==> src/rtl/menu_countdown_fsm_pkg.sv <==
// Shared game-flow state codes; the VGA display block decodes the same values.
// Latency: n/a (types and constants only). Backpressure: n/a.
// Also provides a counter-width helper that never returns zero bits.
package menu_countdown_fsm_pkg;

    typedef enum logic [2:0] {
        ST_MENU_P1 = 3'b000,
        ST_MENU_P2 = 3'b001,
        ST_CD3     = 3'b011,
        ST_CD2     = 3'b100,
        ST_CD1     = 3'b101,
        ST_GAME    = 3'b110
    } game_state_t;

    function automatic int unsigned cnt_width(input int unsigned n);
        return (n > 1) ? $clog2(n) : 1;
    endfunction

endpackage

==> src/rtl/menu_countdown_fsm_key_conditioner.sv <==
// Synchronises and debounces one active-low pushbutton, emitting a 1-cycle press pulse.
// Latency: 2 + DEBOUNCE_CYCLES cycles from raw press to pulse. Backpressure: none.
// Releases are debounced the same way but produce no pulse.
module key_conditioner
    import menu_countdown_fsm_pkg::*;
#(
    parameter int DEBOUNCE_CYCLES = 250_000
) (
    input  logic clk,
    input  logic rst_n,
    input  logic key_n,
    output logic press
);

    localparam int CW = cnt_width(DEBOUNCE_CYCLES);
    localparam logic [CW-1:0] CNT_MAX = CW'(DEBOUNCE_CYCLES - 1);

    logic          sync1;
    logic          sync2;
    logic          level;
    logic [CW-1:0] cnt;
    logic          settle;

    // The counter only runs while the synced level disagrees with the accepted one,
    // so any bounce back to the accepted level restarts the stability window.
    assign settle = (sync2 != level) && (cnt == CNT_MAX);
    assign press  = settle && !sync2;

    always_ff @(posedge clk or negedge rst_n) begin
        if (!rst_n) begin
            sync1 <= 1'b1;
            sync2 <= 1'b1;
            level <= 1'b1;
            cnt   <= '0;
        end else begin
            sync1 <= key_n;
            sync2 <= sync1;
            if (sync2 == level) begin
                cnt <= '0;
            end else if (settle) begin
                level <= sync2;
                cnt   <= '0;
            end else if (cnt != CNT_MAX) begin
                cnt <= cnt + 1'b1;
            end
        end
    end

endmodule

==> src/rtl/menu_countdown_fsm.sv <==
// Game-flow controller: menu P1/P2 select -> 3-2-1 countdown -> game, driving the VGA state bus.
// Latency: state changes on the clock edge after a conditioned key pulse or timer expiry.
// Backpressure: none; key pulses outside the menu and game_over outside GAME are dropped.
module menu_countdown_fsm
    import menu_countdown_fsm_pkg::*;
#(
    parameter int TICKS_PER_SEC   = 25_000_000,
    parameter int DEBOUNCE_CYCLES = 250_000
) (
    input  logic       clk,
    input  logic       rst_n,
    input  logic       key_sel_n,
    input  logic       key_ok_n,
    input  logic       game_over,
    output logic [2:0] state,
    output logic       two_player,
    output logic       game_start
);

    localparam int TW = cnt_width(TICKS_PER_SEC);
    localparam logic [TW-1:0] TICK_MAX = TW'(TICKS_PER_SEC - 1);

    game_state_t   state_q;
    game_state_t   state_d;
    logic [TW-1:0] sec_q;
    logic [TW-1:0] sec_d;
    logic          two_player_d;
    logic          game_start_d;
    logic          sel_press;
    logic          ok_press;
    logic          sec_done;

    key_conditioner #(.DEBOUNCE_CYCLES(DEBOUNCE_CYCLES)) u_sel (
        .clk   (clk),
        .rst_n (rst_n),
        .key_n (key_sel_n),
        .press (sel_press)
    );

    key_conditioner #(.DEBOUNCE_CYCLES(DEBOUNCE_CYCLES)) u_ok (
        .clk   (clk),
        .rst_n (rst_n),
        .key_n (key_ok_n),
        .press (ok_press)
    );

    assign sec_done = (sec_q == TICK_MAX);
    assign state    = state_q;

    always_ff @(posedge clk or negedge rst_n) begin
        if (!rst_n) begin
            state_q    <= ST_MENU_P1;
            sec_q      <= '0;
            two_player <= 1'b0;
            game_start <= 1'b0;
        end else begin
            state_q    <= state_d;
            sec_q      <= sec_d;
            two_player <= two_player_d;
            game_start <= game_start_d;
        end
    end

    // The timer idles at zero outside the countdown, so each digit starts from a clean count.
    always_comb begin
        state_d      = state_q;
        sec_d        = '0;
        two_player_d = two_player;
        game_start_d = 1'b0;
        case (state_q)
            ST_MENU_P1: begin
                if (ok_press) begin
                    state_d      = ST_CD3;
                    two_player_d = 1'b0;
                end else if (sel_press) begin
                    state_d = ST_MENU_P2;
                end
            end
            ST_MENU_P2: begin
                if (ok_press) begin
                    state_d      = ST_CD3;
                    two_player_d = 1'b1;
                end else if (sel_press) begin
                    state_d = ST_MENU_P1;
                end
            end
            ST_CD3: begin
                if (sec_done) state_d = ST_CD2;
                else          sec_d   = sec_q + 1'b1;
            end
            ST_CD2: begin
                if (sec_done) state_d = ST_CD1;
                else          sec_d   = sec_q + 1'b1;
            end
            ST_CD1: begin
                if (sec_done) begin
                    state_d      = ST_GAME;
                    game_start_d = 1'b1;
                end else begin
                    sec_d = sec_q + 1'b1;
                end
            end
            ST_GAME: begin
                if (game_over) state_d = ST_MENU_P1;
            end
            default: state_d = ST_MENU_P1;
        endcase
    end

endmodule

==> config.mk <==
export PLATFORM = asap7
export DESIGN_NAME = menu_countdown_fsm
export DESIGN_NICKNAME = d
export VERILOG_FILES = /design/src/rtl/menu_countdown_fsm_pkg.sv /design/src/rtl/menu_countdown_fsm_key_conditioner.sv /design/src/rtl/menu_countdown_fsm.sv
export SDC_FILE = /design/constraint.sdc
export NUM_CORES = 1
export LEC_CHECK = 0
export BUFFER_PORTS_ARGS = -buffer_cell BUFx4_ASAP7_75t_R
export CORE_MARGIN = 1
export CORE_UTILIZATION = 35
export CORNER = WC
export CTS_CLUSTER_DIAMETER = 10
export DETAILED_ROUTE_END_ITERATION = 10
export GPL_TIMING_DRIVEN = 0
export PLACE_DENSITY_LB_ADDON = 0.25
export RECOVER_POWER = 50
export SYNTH_ARGS = -nofsm -noshare
export SYNTH_HDL_FRONTEND = slang
export SYNTH_SLANG_ARGS = --single-unit
export TNS_END_PERCENT = 20
==> constraint.sdc <==
# times in ps, capacitances in fF
create_clock -name clk -period 635 [get_ports clk]
set_input_delay 31.75 -clock clk [delete_from_list [all_inputs] [get_ports clk]]
set_output_delay 31.75 -clock clk [all_outputs]
set_load 2 [all_outputs]
# Word level (Yosys, flattened, before mapping)
# Index checks and enable logic that the tools add are counted.
# totals
regBits	72
out_inout_bits	5
word_cells	76
# classes
n_addsub	3
eq_ne	22
muxes	22
n_bitwise	2
reduce_logical	15
# ops
cell	n
18-bit two-way mux	6
25-bit two-way mux	2
18-bit by 1-bit adder with 18-bit output, second input constant	2
18-bit equality test, second input constant	2
18-bit inequality test, second input constant	2
25-bit by 1-bit adder with 25-bit output, second input constant	1
25-bit equality test, second input constant	1
3-bit two-way mux	8
3-bit case mux with 6 select lines	1
2-bit inequality test, second input constant	6
3-bit equality test, second input constant	3
3-bit inequality test, second input constant	2
6-bit AND reduction	1
3-bit nonzero test	2
1-bit logical AND	4
1-bit two-way mux	4
2-bit AND reduction	2
3-bit by 1-bit equality test with 1-bit output, second input constant	1
3-bit by 2-bit equality test with 1-bit output, second input constant	1
3-bit zero test	1
3-bit AND reduction	1
3-bit OR reduction	1
1-bit equality test	2
1-bit zero test	2
4 further kinds	6

# Depth between registers and ports, before layout
# Gate-level depths: netlist of the first run.
# depth
word_depth	6
depth_mapped	7

# Modules after synthesis
# From an unflattened synthesis of the first run, not the netlist that was laid out.
# hier_totals
cells_unflattened	373
hier_area_um2	56.046
# modules_own_cells
mod	n_inst	cells_each	area_per_inst_um2	seq_area_each_um2
key_conditioner	2	106	16.082	7.961
menu_countdown_fsm	1	161	23.882	11.372

# Worst setup path after synthesis of the first run
# No wires, ideal clock.
# synth_timing
path_kind	register to register
startpoint	register sec_q[0]
endpoint	register sec_q[20]
arrival_time_ps	515.3
slack_ps	85.8
path_stages_with_launch	8
path_cell_list	DFFASRHQNx1 > OR5x1 > OR4x1 > OR3x1 > BUFx3 > OR3x1 > XOR2x2 > AND2x2
# synth_between
elab_chain_len	3
elab_cells_between_ends	4
classes_between	add/sub (1); eq/ne (1); mux (2)
# synth_lines
element	line	text
from (decl)	menu_countdown_fsm.sv:25	logic [TW-1:0] sec_q;
from (signal assigned)	menu_countdown_fsm.sv:53	sec_q <= '0;
from (signal assigned)	menu_countdown_fsm.sv:58	sec_q <= sec_d;
25-bit by 1-bit adder with 25-bit output / 25-bit equality test (equally long branches)	--	
25-bit two-way mux (*)	menu_countdown_fsm.sv:88, menu_countdown_fsm.sv:92, menu_countdown_fsm.sv:96	
25-bit two-way mux (*)	--	
named net sec_d[20]	menu_countdown_fsm.sv:26	logic [TW-1:0] sec_d;
# Mark *: on every way through the listed nets, which the timed path passes. The rest lies on a longest branch.
# A chain may end at the register's enable or synchronous reset.

# Worst setup path in the final report of the first run
# Ends and elaborated chain as after synthesis.

==> results.sh, run 1 <==
export IMPL_outcome="finished, violations left"
export IMPL_violations="max-slew violations"
export IMPL_finalClockSkew_ps=6.64
export IMPL_gp_congestion=0.501
export IMPL_fill_cells=706
export IMPL_drive_above_1_share_pct=21.4
export IMPL_cts_root_buf="BUFx4"
export IMPL_period_minus_slack_ps=588
export IMPL_gr_total_overflow=0
export IMPL_synth_seq_cells=72
export IMPL_min_from="key_ok_n"
export IMPL_ff2ff_path_depth=7
export IMPL_crit_top_cell="OR3x1"
export IMPL_cts_buffers_inserted=9
export IMPL_drt_iter0_markers=66
export IMPL_postPlaceCellArea_um2=58.4
export IMPL_ys_warn_count=1
export IMPL_r2r_end="sec_q[20]$_DFF_PN0_"
export IMPL_grt_pass1_vias=3137
export IMPL_synth_cells=340
export IMPL_syn_area_um2=51.8
export IMPL_h_tree_depth=3
export IMPL_yosys_area_top_type="DFFASRHQNx1"
export IMPL_finalInstanceArea_um2=60.6
export IMPL_area_delta_synth_final_pct=16.9
export IMPL_final_cell_mix="DFFASRHQNx1 (72), TIEHIx1 (72), NAND2x1 (50)"
export IMPL_tightest_slew_ps=510
export IMPL_n_antenna_cell=0
export IMPL_slowest_stage="DFFASRHQNx1"
export IMPL_m4_length_um=51
export IMPL_synthAdderAreaFrac_pct=0
export IMPL_min_to="u_ok.sync1$_DFF_PN1_"
export IMPL_leakage_nw=595
export IMPL_fin_tns_setup_ps=0
export IMPL_finalMaxSlewViolations=73
export IMPL_path_max_fanout=8
export IMPL_synth_top_cells_by_area="DFFASRHQNx1 (53%), NAND2x1 (8.4%), AND3x1 (8.1%), OR3x1 (5.7%), XOR2x2 (3.1%)"
export IMPL_worstReg2RegStart="sec_q[0]$_DFF_PN0_"
export IMPL_slowest_delay_ps=119
export IMPL_m3_length_um=421
export IMPL_synth_top_area_share_pct=52.7
export IMPL_coreArea_um2=144
export IMPL_drtAntennaViolNets=0
export IMPL_portBuffers=9
export IMPL_cts_tree="built"
export IMPL_cts_resized=0
export IMPL_critPathLaunchType="register"
export IMPL_async_reset_ff_share_pct=100
export IMPL_total_power_mw=0.143
export IMPL_rows=44
export IMPL_grt_usage_pct=5.54
export IMPL_synth_xor_area_share_pct=3.43
export IMPL_synth_comb_area_leader="simple AND/OR/NAND/NOR gates"
export IMPL_post_route_drc_count=0
export IMPL_cap_violations=0
export IMPL_wl_m2_um=347
export IMPL_synthSimpleGateAreaFrac_pct=36.3
export IMPL_min_period_over_period_pct=92.6
export IMPL_cp_data_arrival_time_ps=652
export IMPL_viasPerCell=6.36
export IMPL_synth_compound_area_share_pct=4.25
export IMPL_hold_path_class="in2reg"
export IMPL_die_x_um=14.2
export IMPL_clk_latency_ps=94
export IMPL_path_class="reg2reg"
export IMPL_ys_flop_type="DFFASRHQNx1"
export IMPL_pwr_density_cell_nw_per_um2=2360
export IMPL_clk_pin_slew_worst_paths_ps=35
export IMPL_grt_pass1_wl_um=1440
export IMPL_num_nets_final=443
export IMPL_ys_types=28
export IMPL_cts_sinks=72
export IMPL_slew_headroom_pct=-59.4
export IMPL_endpoint_kind="register"
export IMPL_wl_per_cell_um=1.57
export IMPL_cts_setup_buffers=0
export IMPL_grt_max_degree=73
export IMPL_grt_setup_unrepaired="false"
export IMPL_regToRegSetupSlack_ps=47
export IMPL_critical_path_required_ps=699
export IMPL_syn_avg_cell_area_um2=0.152
export IMPL_cts_buffer_depth=2
export IMPL_design_die_area_um2=201
export IMPL_path_cells="OR5x1, OR4x1, OR3x1, BUFx3, OR3x1, XOR2x2, AND2x2"
export IMPL_peakVddDrop_uv=762
export IMPL_holdPathStages=4
export IMPL_ys_seq_area_share_pct=52.7
export IMPL_start_util_pct=36.1
export IMPL_fmax_mhz=1700
export IMPL_vias=3379
export IMPL_die_h_um=14.2
export IMPL_hold_violations=0
export IMPL_drt_first_pass_iters=2
export IMPL_ios=10
export IMPL_hpwl_um=565
export IMPL_wl_um=834
export IMPL_finalSetupViolCount=0
cell type report:
type,count,area [µm²],area share [%]
Inverter,27,1.18,1.95
Multi-Input combinational cell,233,22.8,37.6
Timing Repair Buffer,16,1.40,2.31
Tap cell,88,2.57,4.24
Sequential cell,72,27.3,45.1
Clock inverter,4,0.321,0.529
Tie cell,72,3.15,5.20
Clock buffer,12,1.37,2.26
Buffer,7,0.525,0.866
how the worst max path moves through the flow:
stage	slack, ps	cells past startpoint	from	end
2_1_floorplan	86	7	sec_q[0]$_DFF_PN0_	sec_q[20]$_DFF_PN0_
3_3_place_gp	57	7	sec_q[0]$_DFF_PN0_	sec_q[20]$_DFF_PN0_
3_5_place_dp	50	7	sec_q[0]$_DFF_PN0_	sec_q[22]$_DFF_PN0_
4_1_cts	43	7	sec_q[0]$_DFF_PN0_	sec_q[22]$_DFF_PN0_
5_1_grt	27	7	sec_q[0]$_DFF_PN0_	sec_q[24]$_DFF_PN0_
6_report	47	7	sec_q[0]$_DFF_PN0_	sec_q[20]$_DFF_PN0_
report_power, final:
group	total, mW	internal [mW]	switching, mW
logic	0.00899	0.00263	0.00593
registers	0.0636	0.0622	0.00130
clock network	0.0703	0.0326	0.0376
cell usage after synthesis (2+ instances only):
master / instances
AND2x2: 16
AND3x1: 48
AND4x1: 4
AO21x1: 2
AOI21x1: 2
BUFx2: 6
DFFASRHQNx1: 72
INVx1: 27
NAND2x1: 50
NAND3x1: 2
OA21x2: 5
OAI21x1: 8
OR2x2: 15
OR2x4: 3
OR3x1: 34
OR4x1: 15
OR4x2: 2
OR5x1: 9
OR5x2: 2
XOR2x2: 10
per-layer routing:
metal  track usage, %  up-vias  part of all wire [%]
M4               2.44       15                   6.1
M1                  -     1295                     -
M2               12.6     1951                    42
M3               10.8      118                    50
M7                  0        -                     0
M5               1.37        0                   1.6
M6                  0        0                     0
flip-flops by register name, summed over array words and instances, names as in the netlist:
| signal | count |
|---|---|
| u_ok.level | 1 |
| u_sel.sync2 | 1 |
| u_ok.cnt | 18 |
| u_ok.sync1 | 1 |
| game_start | 1 |
| u_sel.sync1 | 1 |
| u_sel.cnt | 18 |
| two_player | 1 |
| sec_q | 25 |
| u_sel.level | 1 |
| state | 3 |
| u_ok.sync2 | 1 |
metrics by stage:
step	utilization [%]	hold WS [ps]	worst slack, ps	cells
6_report	42.2	25.7	47.1	531
3_3_place_gp	40.6	50.3	56.5	508
3_5_place_dp	40.6	50.4	50.2	508
5_1_grt	42.2	18.3	26.7	531
2_1_floorplan	-	-11.1	85.8	411
4_1_cts	42.2	17.0	42.9	531
repair_timing:
item / 4_1_cts / 5_1_grt
endpoints found under the setup margin: 0 / 0
endpoints found under the hold margin: 35 / 0
hold buffers: 7 / 0
worst max-delay path, delay by kind of cell, from the launching register on:
| family | cells | cell delay, ps |
|---|---|---|
| xor gates and xnor gates | 1 | 53 |
| buffers and inverters | 1 | 40 |
| and+or+nand+nor | 5 | 344 |
| DFF | 1 | 119 |
logic make-up after synthesis:
kind of cell,count (synthesis)
AND/OR/NAND/NOR,203
flip-flops,72
buffers and inverters,34
AO/OA/AOI/OAI,19
XOR/XNOR,11
other,1
Note: power is estimated with default switching activity, not from simulation.
==> run 2, diff against run 1 <==
--- a/config.mk
+++ b/config.mk
@@ -6,12 +6,10 @@
 export NUM_CORES = 1
 export LEC_CHECK = 0
 export BUFFER_PORTS_ARGS = -buffer_cell BUFx4_ASAP7_75t_R
-export CORE_MARGIN = 1
 export CORE_UTILIZATION = 35
 export CORNER = WC
 export CTS_CLUSTER_DIAMETER = 10
 export DETAILED_ROUTE_END_ITERATION = 10
-export GPL_TIMING_DRIVEN = 0
 export PLACE_DENSITY_LB_ADDON = 0.25
 export RECOVER_POWER = 50
 export SYNTH_ARGS = -nofsm -noshare
==> run 2 against run 1 <==
The flow still finishes with violations (max-slew violations); clock skew increased by 0.56 ps; clock power grew 8.7%; largest power group unchanged; global-route usage shrank 0.10 points; largest cell class unchanged; flip-flop and latch count did not move; critical endpoint is now u_ok.cnt[16]$_DFF_PN0_.
==> results.sh, run 2 (synthesis gave the netlist of run 1 again) <==
export IMPL_hpwl_um=576
export IMPL_postPlaceCellArea_um2=58.1
export IMPL_grt_pass1_wl_um=1400
export IMPL_cts_root_buf="BUFx4"
export IMPL_die_h_um=14.2
export IMPL_cts_buffers_inserted=9
export IMPL_cts_setup_buffers=0
export IMPL_cts_sinks=72
export IMPL_finalInstanceArea_um2=60.6
export IMPL_fin_tns_setup_ps=0
export IMPL_grt_max_degree=57
export IMPL_endpoint_kind="register"
export IMPL_min_from="key_ok_n"
export IMPL_slew_headroom_pct=-24.5
export IMPL_ios=10
export IMPL_min_period_over_period_pct=89.3
export IMPL_n_antenna_cell=0
export IMPL_portBuffers=9
export IMPL_cts_tree="built"
export IMPL_startpoint="u_ok.cnt[0]$_DFF_PN0_"
export IMPL_setup_slack_ps=67.7
export IMPL_total_power_mw=0.149
export IMPL_cts_buffer_depth=2
export IMPL_gp_congestion=0.515
export IMPL_cap_violations=0
export IMPL_outcome="finished, violations left"
export IMPL_placement_setup_worst_slack_ps=70.0
export IMPL_wl_um=831
export IMPL_tightest_slew_ps=398
export IMPL_rows=44
export IMPL_num_nets_final=440
export IMPL_clk_latency_ps=93
export IMPL_critPathLaunchType="register"
export IMPL_worstReg2RegStart="u_ok.cnt[0]$_DFF_PN0_"
export IMPL_violations="max-slew violations"
export IMPL_pwr_density_cell_nw_per_um2=2460
export IMPL_area_delta_synth_final_pct=16.9
export IMPL_drive_above_1_share_pct=20.9
export IMPL_grt_usage_pct=5.43
export IMPL_largest_reg_flops=25
export IMPL_cp_data_arrival_time_ps=631
export IMPL_start_util_pct=36.1
export IMPL_cts_resized=0
export IMPL_finalSetupViolCount=0
export IMPL_drtAntennaViolNets=0
export IMPL_drt_iter0_markers=101
export IMPL_hold_path_class="in2reg"
export IMPL_fmax_mhz=1760
export IMPL_viasPerCell=6.36
export IMPL_finalClockSkew_ps=7.20
export IMPL_gr_total_overflow=0
export IMPL_hold_violations=0
export IMPL_wl_per_cell_um=1.57
export IMPL_design_die_area_um2=201
export IMPL_path_class="reg2reg"
export IMPL_final_util_pct=42.1
export IMPL_die_x_um=14.2
export IMPL_grt_pass1_vias=3100
export IMPL_h_tree_depth=3
export IMPL_final_cell_mix="DFFASRHQNx1 (72), TIEHIx1 (72), NAND2x1 (50)"
export IMPL_period_minus_slack_ps=567
export IMPL_leakage_nw=594
export IMPL_critical_path_required_ps=698
export IMPL_path_max_fanout=6
export IMPL_drt_first_pass_iters=2
export IMPL_vias=3359
export IMPL_coreArea_um2=144
export IMPL_grt_setup_unrepaired="false"
export IMPL_post_route_drc_count=0
export IMPL_finalMaxSlewViolations=57
export IMPL_top_register="sec_q"
export IMPL_hold_buffers=7
export IMPL_clk_pin_slew_worst_paths_ps=32
export IMPL_top_regs="sec_q x25, u_ok.cnt x18, u_sel.cnt x18"
export IMPL_peakVddDrop_uv=775
==> run 2: critical path: stages, from the launching register on <==
cell         delay (ps)
DFFASRHQNx1         123
OR5x2               107
OR5x2               104
OR4x2                86
OR3x1                56
NAND2x1              20
AND3x2               43
==> run 2: metrics by stage <==
| stage | std cells | hold slack [ps] |
|---|---|---|
| final | 528 | 29.1 |
| after global routing | 528 | 21.3 |
| after CTS | 527 | 1.83 |
| after detailed placement | 504 | 50.3 |
| after global placement | 504 | 50.3 |
| after floorplan | 411 | -11.1 |
==> run 2: worst paths after layout <==
check,end,slack [ps],depth (start not counted)
max,u_ok.cnt[16]$_DFF_PN0_,68,6
min,u_ok.sync1$_DFF_PN1_,29,4
max reg2reg,u_ok.cnt[16]$_DFF_PN0_,68,6
min reg2reg,u_sel.sync2$_DFF_PN1_,68,1
max in group asynchronous,u_ok.cnt[15]$_DFF_PN0_,356,4
min in group asynchronous,sec_q[4]$_DFF_PN0_,68,3
==> run 2: power by group <==
group	total, mW	internal [mW]	switching, mW
Combinational	0.00903	0.00264	0.00596
Sequential	0.0637	0.0622	0.00130
Clock	0.0764	0.0413	0.0351
==> run 2: final cells by class <==
type / count / area [µm²]
inverter: 27 / 1.18
clock buffer: 15 / 1.82
fill: 698 / 83.1
tie: 72 / 3.15
tap: 88 / 2.57
multi-input combinational: 233 / 22.8
timing repair buffer: 20 / 1.69
clock inverter: 1 / 0.0729
sequential: 72 / 27.3
==> run 2: routing by layer <==
layer	track usage, %	wire [µm]
M7	0	0
M6	0	0
M5	1.72	17
M4	2.07	47
M3	10.5	417
M2	12.3	349
==> run 3, diff against run 2 <==
==> constraint.sdc (replaced) <==
# times in ps, capacitances in fF
create_clock -name clk -period 511 [get_ports clk]
set_input_delay 25.55 -clock clk [delete_from_list [all_inputs] [get_ports clk]]
set_output_delay 25.55 -clock clk [all_outputs]
set_load 2 [all_outputs]
==> run 3 against run 2 <==
The flow still finishes with violations (max-slew violations); worst hold slack got worse by 5.3 ps; count of clock-buffer cells in the layout decreased by 1; non-clock buffer count increased by 45; critical path type unchanged; critical endpoint unchanged.
==> results.sh, run 3 (synthesis gave the netlist of run 1 again) <==
export IMPL_min_from="key_ok_n"
export IMPL_cp_depth=6
export IMPL_grt_pass1_wl_um=1470
export IMPL_viasPerCell=6.09
export IMPL_hold_path_class="in2reg"
export IMPL_top_register="sec_q"
export IMPL_design_die_area_um2=201
export IMPL_crit_top_cell="OR5x2"
export IMPL_peakVddDrop_uv=1160
export IMPL_cp_num_buf_inv=0
export IMPL_top_regs="sec_q x25, u_ok.cnt x18, u_sel.cnt x18"
export IMPL_min_period_over_period_pct=99.5
export IMPL_slowest_delay_ps=100
export IMPL_die_h_um=14.2
export IMPL_gr_total_overflow=0
export IMPL_outcome="finished, violations left"
export IMPL_slew_headroom_pct=-29.3
export IMPL_finalMaxSlewViolations=61
export IMPL_drt_first_pass_iters=4
export IMPL_leakage_nw=659
export IMPL_rows=44
export IMPL_endpoint_kind="register"
export IMPL_cts_root_buf="BUFx4"
export IMPL_worstReg2RegStart="u_ok.cnt[2]$_DFF_PN0_"
export IMPL_placed_cells=544
export IMPL_critical_path_required_ps=575
export IMPL_grt_usage_pct=5.71
export IMPL_finalSetupViolCount=0
export IMPL_grt_setup_unrepaired="true"
export IMPL_regToRegSetupSlack_ps=3
export IMPL_cts_tree="built"
export IMPL_tightest_slew_ps=414
export IMPL_violations="max-slew violations"
export IMPL_r2r_end="u_ok.cnt[16]$_DFF_PN0_"
export IMPL_holdPathStages=4
export IMPL_largest_reg_flops=25
export IMPL_vias=3479
export IMPL_cts_buffers_inserted=9
export IMPL_fill_cells=736
export IMPL_cts_sinks=72
export IMPL_clk_latency_ps=92
export IMPL_wl_per_cell_um=1.50
export IMPL_start_util_pct=36.1
export IMPL_n_antenna_cell=0
export IMPL_postPlaceCellArea_um2=61.1
export IMPL_drive_above_1_share_pct=28.2
export IMPL_critPathLaunchType="register"
export IMPL_finalInstanceArea_um2=63.6
export IMPL_ff2ff_path_depth=6
export IMPL_cp_data_arrival_time_ps=573
export IMPL_final_cell_mix="DFFASRHQNx1 (72), TIEHIx1 (72), BUFx2 (58)"
export IMPL_path_cells="OR5x2, OR5x2, OR4x2, OR3x1, NAND2x1, AND3x2"
export IMPL_die_x_um=14.2
export IMPL_gp_congestion=0.536
export IMPL_fmax_mhz=1970
export IMPL_finalClockSkew_ps=6.26
export IMPL_min_to="u_ok.sync1$_DFF_PN1_"
export IMPL_slowest_stage="DFFASRHQNx1"
export IMPL_ios=10
export IMPL_cap_violations=0
export IMPL_num_nets_final=485
export IMPL_grt_pass1_vias=3236
export IMPL_cts_buffer_depth=2
export IMPL_clk_pin_slew_worst_paths_ps=30
export IMPL_fin_cells=571
export IMPL_hold_violations=0
export IMPL_drt_iter0_markers=79
export IMPL_wl_um=859
export IMPL_portBuffers=9
export IMPL_grt_max_degree=61
export IMPL_hpwl_um=615
export IMPL_period_minus_slack_ps=508
export IMPL_path_class="reg2reg"
export IMPL_area_delta_synth_final_pct=22.7
export IMPL_path_delay_family="simple AND/OR/NAND/NOR gates"
export IMPL_h_tree_depth=3
export IMPL_coreArea_um2=144
export IMPL_post_route_drc_count=0
export IMPL_path_max_fanout=5
export IMPL_pwr_density_cell_nw_per_um2=2720
export IMPL_drtAntennaViolNets=0
-- run 3: cell type report --
type | instances | area (µm²) | share of cell area (%)
Sequential cell | 72 | 27.3 | 42.9
Multi-Input combinational cell | 233 | 22.8 | 35.9
Timing Repair Buffer | 65 | 5.06 | 7.96
Tie cell | 72 | 3.15 | 4.96
Tap cell | 88 | 2.57 | 4.04
Clock buffer | 14 | 1.52 | 2.39
Inverter | 27 | 1.18 | 1.86
-- run 3: worst reg2reg max path: stages, from the launching register on --
cell         delay, ps
DFFASRHQNx1        100
OR5x2               92
OR5x2               91
OR4x2               83
OR3x1               55
NAND2x1             19
AND3x2              42
-- run 3: stage by stage --
| step | power (mW) | setup slack [ps] | TNS (ps) | utilization, % | hold slack (ps) |
|---|---|---|---|---|---|
| floorplan | 0.0878 | -32.1 | -153 | - | -17.3 |
| global placement | 0.0928 | 5.20 | 0 | 42.5 | 44.1 |
| detailed placement | 0.0928 | -0.595 | -0.595 | 42.5 | 44.2 |
| CTS | 0.174 | 2.00 | 0 | 44.0 | 0.600 |
| global route | 0.180 | -2.32 | -2.90 | 44.2 | 15.1 |
| finish | 0.173 | 2.53 | 0 | 44.2 | 23.8 |
-- run 3: per-layer routing --
metal	GRT usage, %	vias up	wire [µm]
M1	-	1378	-
M2	13.0	1961	367
M3	11.1	128	426
M4	2.54	12	55
M5	1.32	0	9
M6	0	0	0
M7	0	-	0
-- run 3: worst max path at each step --
| stage | start | endpoint | slack (ps) |
|---|---|---|---|
| floorplan | sec_q[1]$_DFF_PN0_ | sec_q[20]$_DFF_PN0_ | -32 |
| global placement | sec_q[3]$_DFF_PN0_ | sec_q[22]$_DFF_PN0_ | 5 |
| detailed placement | sec_q[3]$_DFF_PN0_ | sec_q[22]$_DFF_PN0_ | -0.6 |
| CTS | u_ok.cnt[1]$_DFF_PN0_ | u_ok.cnt[16]$_DFF_PN0_ | 2 |
| global route | u_ok.cnt[2]$_DFF_PN0_ | u_ok.cnt[16]$_DFF_PN0_ | -2 |
| finish | u_ok.cnt[2]$_DFF_PN0_ | u_ok.cnt[16]$_DFF_PN0_ | 3 |
-- run 3: report_power, final --
| group | switching, mW | internal (mW) |
|---|---|---|
| combinational | 0.00842 | 0.00418 |
| sequential | 0.000880 | 0.0774 |
| clock | 0.0404 | 0.0407 |
-- run 3: timing repair --
action / in CTS / in global routing
setup buffers: 1 / 5
hold buffers: 7 / 0
gates resized for setup: 0 / 2
setup endpoints to repair: 3 / 6
pin swaps: 1 / 7
hold endpoints to repair: 55 / 0
